[src/rtl/if_pkg.sv]
// Shared types and constants for the instruction-fetch stage.
package if_pkg;

    typedef enum logic [1:0] {
        S_FETCH,
        S_HOLD,
        S_DRAIN
    } state_t;

    localparam logic [31:0] INST_NOP = 32'h0000_0013;
    localparam int          PC_STEP  = 4;

endpackage

[src/rtl/if_id_reg.sv]
// IF/ID pipeline register: bubble beats load, otherwise holds.
// Latency 1 cycle; holding is the only backpressure response.
module if_id_reg
    import if_pkg::*;
#(
    parameter int XLEN = 32
) (
    input  logic            clk,
    input  logic            rst,
    input  logic            load,
    input  logic            bubble,
    input  logic [XLEN-1:0] load_pc,
    input  logic [31:0]     load_inst,
    output logic [XLEN-1:0] pc,
    output logic [31:0]     inst,
    output logic            valid
);

    always_ff @(posedge clk) begin
        if (rst || bubble) begin
            pc    <= '0;
            inst  <= INST_NOP;
            valid <= 1'b0;
        end else if (load) begin
            pc    <= load_pc;
            inst  <= load_inst;
            valid <= 1'b1;
        end
    end

endmodule

[src/rtl/if_fetch_unit.sv]
// Fetch PC generation with a single-outstanding imem handshake feeding IF/ID.
// Latency: instruction reaches ID the cycle after its ack; a stalled ack parks in a skid slot.
module if_fetch_unit
    import if_pkg::*;
#(
    parameter int              XLEN     = 32,
    parameter logic [XLEN-1:0] RESET_PC = 32'h0000_0000
) (
    input  logic            clk,
    input  logic            rst,
    input  logic            PC_EN_IF,
    input  logic            reg_FD_stall,
    input  logic            reg_FD_flush,
    input  logic [XLEN-1:0] redirect_target_ID,
    output logic            imem_req,
    output logic [XLEN-1:0] imem_addr,
    input  logic            imem_ack,
    input  logic [31:0]     imem_rdata,
    output logic [XLEN-1:0] pc_ID,
    output logic [31:0]     inst_ID,
    output logic            valid_ID,
    output logic            fetch_busy
);

    localparam logic [XLEN-1:0] ALIGN_MASK = ~(XLEN'(PC_STEP - 1));

    state_t          state, state_nxt;
    logic [XLEN-1:0] req_pc, req_pc_nxt;
    logic [XLEN-1:0] pending_pc, pending_pc_nxt;
    logic [XLEN-1:0] skid_pc, skid_pc_nxt;
    logic [31:0]     skid_inst, skid_inst_nxt;
    logic            req_q;

    logic            advance, redirect, done;
    logic [XLEN-1:0] target, pc_inc;
    logic            id_load, id_bubble;
    logic [XLEN-1:0] id_pc;
    logic [31:0]     id_inst;

    assign advance  = PC_EN_IF & ~reg_FD_stall;
    assign redirect = reg_FD_flush & ~reg_FD_stall;
    assign done     = req_q & imem_ack;
    assign target   = redirect_target_ID & ALIGN_MASK;
    assign pc_inc   = req_pc + XLEN'(PC_STEP);

    always_comb begin
        state_nxt      = state;
        req_pc_nxt     = req_pc;
        pending_pc_nxt = pending_pc;
        skid_pc_nxt    = skid_pc;
        skid_inst_nxt  = skid_inst;
        id_load        = 1'b0;
        id_bubble      = 1'b0;
        id_pc          = req_pc;
        id_inst        = imem_rdata;

        unique case (state)
            S_FETCH: begin
                if (redirect) begin
                    id_bubble = 1'b1;
                    // An unanswered request cannot be withdrawn, so drain it first.
                    if (req_q && !imem_ack) begin
                        state_nxt      = S_DRAIN;
                        pending_pc_nxt = target;
                    end else begin
                        req_pc_nxt = target;
                    end
                end else if (done) begin
                    req_pc_nxt = pc_inc;
                    if (advance) begin
                        id_load = 1'b1;
                    end else begin
                        skid_pc_nxt   = req_pc;
                        skid_inst_nxt = imem_rdata;
                        state_nxt     = S_HOLD;
                    end
                end else if (advance) begin
                    id_bubble = 1'b1;
                end
            end
            S_HOLD: begin
                if (redirect) begin
                    id_bubble  = 1'b1;
                    req_pc_nxt = target;
                    state_nxt  = S_FETCH;
                end else if (advance) begin
                    id_load   = 1'b1;
                    id_pc     = skid_pc;
                    id_inst   = skid_inst;
                    state_nxt = S_FETCH;
                end
            end
            S_DRAIN: begin
                if (redirect) begin
                    pending_pc_nxt = target;
                end
                if (redirect || advance) begin
                    id_bubble = 1'b1;
                end
                if (done) begin
                    req_pc_nxt = redirect ? target : pending_pc;
                    state_nxt  = S_FETCH;
                end
            end
            default: begin
                state_nxt = S_FETCH;
            end
        endcase
    end

    // Request is registered, so the cycle right after reset is idle.
    always_ff @(posedge clk) begin
        if (rst) begin
            state      <= S_FETCH;
            req_q      <= 1'b0;
            req_pc     <= RESET_PC & ALIGN_MASK;
            pending_pc <= '0;
            skid_pc    <= '0;
            skid_inst  <= INST_NOP;
        end else begin
            state      <= state_nxt;
            req_q      <= (state_nxt != S_HOLD);
            req_pc     <= req_pc_nxt;
            pending_pc <= pending_pc_nxt;
            skid_pc    <= skid_pc_nxt;
            skid_inst  <= skid_inst_nxt;
        end
    end

    assign imem_req   = req_q;
    assign imem_addr  = req_pc;
    assign fetch_busy = (state != S_FETCH);

    if_id_reg #(.XLEN(XLEN)) u_if_id_reg (
        .clk       (clk),
        .rst       (rst),
        .load      (id_load),
        .bubble    (id_bubble),
        .load_pc   (id_pc),
        .load_inst (id_inst),
        .pc        (pc_ID),
        .inst      (inst_ID),
        .valid     (valid_ID)
    );

endmodule

[config.mk]
export PLATFORM = ihp-sg13g2
export DESIGN_NAME = if_fetch_unit
export DESIGN_NICKNAME = d
export VERILOG_FILES = /design/src/rtl/if_pkg.sv /design/src/rtl/if_id_reg.sv /design/src/rtl/if_fetch_unit.sv
export SDC_FILE = /design/constraint.sdc
export NUM_CORES = 1
export LEC_CHECK = 0
export BUFFER_PORTS_ARGS = -buffer_cell sg13g2_buf_2
export CAP_MARGIN = 20
export CORE_MARGIN = 20
export CORE_UTILIZATION = 45
export CTS_CLUSTER_DIAMETER = 80
export DETAILED_ROUTE_END_ITERATION = 12
export GPL_TIMING_DRIVEN = 0
export PLACE_DENSITY = 0.69
export SLEW_MARGIN = 20
export SYNTH_ARGS = -nofsm -noshare
export SYNTH_HDL_FRONTEND = slang
export SYNTH_SLANG_ARGS = --single-unit
[constraint.sdc]
create_clock -name clk -period 2.8 [get_ports clk]
set_clock_uncertainty 0.05 [all_clocks]
set_input_delay 0.28 -clock clk [delete_from_list [all_inputs] [get_ports clk]]
set_output_delay 0.28 -clock clk [all_outputs]
set_load 0.02 [all_outputs]
==> key figures <==
Final layout
  • Area grow syn2layout: 27.1%
  • Register area: 9600 µm²
  • Nets: 1,758
  • Share of cells above drive strength 1: 0.147
  • Fill cells: 2,272
  • Filler-free cell count of the finished design: 1,690
  • # diodes: 0
  • Area occupied by multi-input gates: 8260 µm²
  • Final Util: 0.588
  • Non-Filler Cell Area, Final: 24,100 µm²

Hold path
  • Hold WC Path Type: in -> reg
  • Hold path startpoint: imem_rdata[30]
  • Hold Path Depth: 3
  • WHS Endpoint: skid_inst[30]

Clock network
  • Resized Gates After CTS: 0
  • Worst skew pair latency: 0.38 ns
  • Root buffer cell: buf_8
  • Maximum clock path buffer count: 3
  • Setup bufs post-CTS: 0
  • CTS sink cnt: 196
  • Worst-path clk slew: 0.03 ns
  • H-tree depth: 5
  • CTS buffer count: 49
  • CTS tree: done

Logic synthesis
  • Yosys warns: 1
  • Top cell type's share of synthesized area: 0.505
  • Most common cell in the netlist: nand2_1
  • Top_reg_cell synth: dfrbpq_1
  • Post-Syn Area: 19,000 µm²
  • Synth cell count leaders: 217 x nand2_1, 196 x dfrbpq_1, 135 x nor2_1
  • Cells after synthesis: 1,185
  • Synth unique cells: 33
  • Yosys reg bits: 196
  • Synth top area cells: dfrbpq_1 51%, nand2_1 8.3%, mux2_1 7.8%
  • Post-synth top area cell: dfrbpq_1
  • Sequential area share after synthesis: 0.505
  • Mean Syn Cell Area: 16.0 µm²

Power
  • Total power: 7.17 mW
  • P_leak: 1170 nW
  • Power density over the cells: 297 nW/µm²
  • Maximum VDD drop: 8.95 mV

Route
  • Iter 0 DRT Violations: 599
  • DRT Pass-1 Iters: 4
  • WL/cell: 27.2 µm
  • Detailed-route vias per instance: 5.71
  • DRT Metal2 WL: 22,900 µm
  • Post-DRT Antenna Nets: 0
  • Metal4 WL: 1790 µm
  • Post-route DRC: 0
  • Via Count: 9,645
  • Drt total wl: 45,900 µm
  • Metal3 Wirelength: 21,300 µm

GRT
  • Initial antenna violation count: 0
  • First-pass GRT wire length: 68,800 µm
  • Largest net degree at the start of global routing: 17
  • Grt ovf: 0
  • Total GRT Usage: 0.0997
  • Via count of the first global-routing pass: 9,892

Place
  • Setup WS pre-CTS: 0.719 ns
  • Placed cell areas: 22,600 µm²
  • RD Place Congestion: 0.544
  • Dpl cells: 1,633
  • IO Port Bufs: 165
  • HPWL after detailed placement: 37,200 µm

Critical path
  • Worst EP required: 2.99 ns
  • Worst flop-to-flop path endpoint: u_if_id_reg.inst[11]
  • Critical path, cell by cell: buf_2 > buf_1 > a21oi_1 > nor3_1 > and2_1 > buf_2 > buf_1 > buf_1 > buf_1 > nor2_1 > nor3_1
  • R2R cell count: 11
  • Largest stage delay, worst path: 0.26 ns
  • Worst Setup End Kind: register
  • Arrival time at the worst endpoint: 2.28 ns
  • Worst path slowest cell: nor3_1
  • Startpoint types: register
  • Worst path most repeated cell: buf_1
  • Crit Path Class: reg -> reg
  • Crit-path max FO: 8
  • Reg2reg setup slack: 0.71 ns
  • Worst R2R Start: state[0]

Floorplan
  • Cell row count: 53
  • Well Taps: 0
  • Ports: 169
  • Core region area: 41,100 µm²
  • Die width: 245 µm
  • Starting Density: 0.463
  • Die ar.: 60,300 µm²
  • Die Ht: 245 µm

Timing
  • Final min period: 2.09 ns
  • Max-fanout violation count: 1
  • Part of the cycle the worst path needs: 0.745
  • RSZ-0062 raised after global routing: false
  • PnR worst setup slack: 0.714 ns
  • Max-slew violation count: 0
  • Setup_tns: 0 ns
  • Hold WS: 0.0339 ns
  • Final Hold Fails: 0
  • Relative slew slack: 0.858
  • Setup violations, final: 0
  • F_max: 479 MHz
  • Slew @ Worst Pin: 0.356 ns

Run
  • Max-cap viol count: 0

Outcome
  • Failing checks: fanout limit
  • Status: complete, but fails checks
logic make-up (layout without fill, tap and decap cells):
group,count (synthesis),in the layout,share of synthesized area
and+or+nand+nor,520,520,0.222
xor gates and xnor gates,16,16,0.0122
DFF,196,196,0.505
other,1,196,0.000382
buffers and inverters,141,451,0.0594
AOI/OAI and AO/OA,228,228,0.122
muxes,83,83,0.0793
report_power, final:
| part | total [mW] | switching [mW] | internal [mW] |
|---|---|---|---|
| clock network | 2.57 | 0.869 | 1.70 |
| logic | 0.651 | 0.403 | 0.249 |
| registers | 3.95 | 0.0448 | 3.91 |
how the worst max path moves through the flow:
stage / cells after the start / startpoint / endpoint / slack [ns]
6_report: 11 / state[0] / u_if_id_reg.inst[11] / 0.71
3_5_place_dp: 12 / reg_FD_stall / u_if_id_reg.inst[16] / 0.72
5_1_grt: 11 / state[0] / u_if_id_reg.inst[11] / 0.52
2_1_floorplan: 6 / imem_addr[23] / imem_addr[31] / 1.35
3_3_place_gp: 9 / PC_EN_IF / u_if_id_reg.pc[31] / 1.01
4_1_cts: 11 / state[0] / u_if_id_reg.inst[11] / 0.77
routing by layer:
layer,vias up,track usage,share of wire
Metal4,0,0.00245,0.039
Metal5,-,0,0
Metal1,5016,-,-
Metal2,4375,0.238,0.50
Metal3,254,0.166,0.46
cell type report:
class	instances	share of cell area
Buffer	122	0.0425
Clock buffer	49	0.0623
Clock inverter	4	0.000902
Inverter	19	0.00428
Multi-Input combinational cell	847	0.342
Sequential cell	196	0.398
Tie cell	196	0.0589
Timing Repair Buffer	257	0.0912
cell usage in the layout, fill, tap and decap left out:
master and instances:
or3_1 3, or4_1 3, nor4_2 1, xnor2_1 11, mux2_2 1, buf_2 189
nand2b_1 6, xor2_1 5, a22oi_1 12, tiehi 196, buf_1 179, nand3_1 16
a221oi_1 25, nor3_2 1, and4_1 2, a21oi_1 128, dfrbpq_1 196, nand4_1 18
mux2_1 82, buf_4 2, o21ai_1 40, and2_1 8, buf_16 16, and3_1 5
nor4_1 11, buf_8 38, nor2b_1 7, nand2_1 217, a21o_1 23, nor3_1 80
nor2_1 135, or2_1 5, inv_1 23, dlygate4sd3_1 4, nand3b_1 2
flip-flops by register name, summed over array words and instances, names as in the netlist:
name / count
imem_addr: 32
imem_req: 1
pending_pc: 32
skid_inst: 32
skid_pc: 32
state: 2
u_if_id_reg.inst: 32
u_if_id_reg.pc: 32
u_if_id_reg.valid: 1
critical path: cells and delay by family, from the launching register on:
family	cells	cell delay (ns)
and+or+nand+nor	4	0.58
buffers and inverters	6	1.02
DFF	1	0.22
AOI/OAI and AO/OA	1	0.07
timing repair:
item                       CTS  global route
hold endpoints to repair     0             4
setup endpoints to repair    0             0
hold buffers                 0             4
Note: power is estimated with default switching activity, not from simulation.
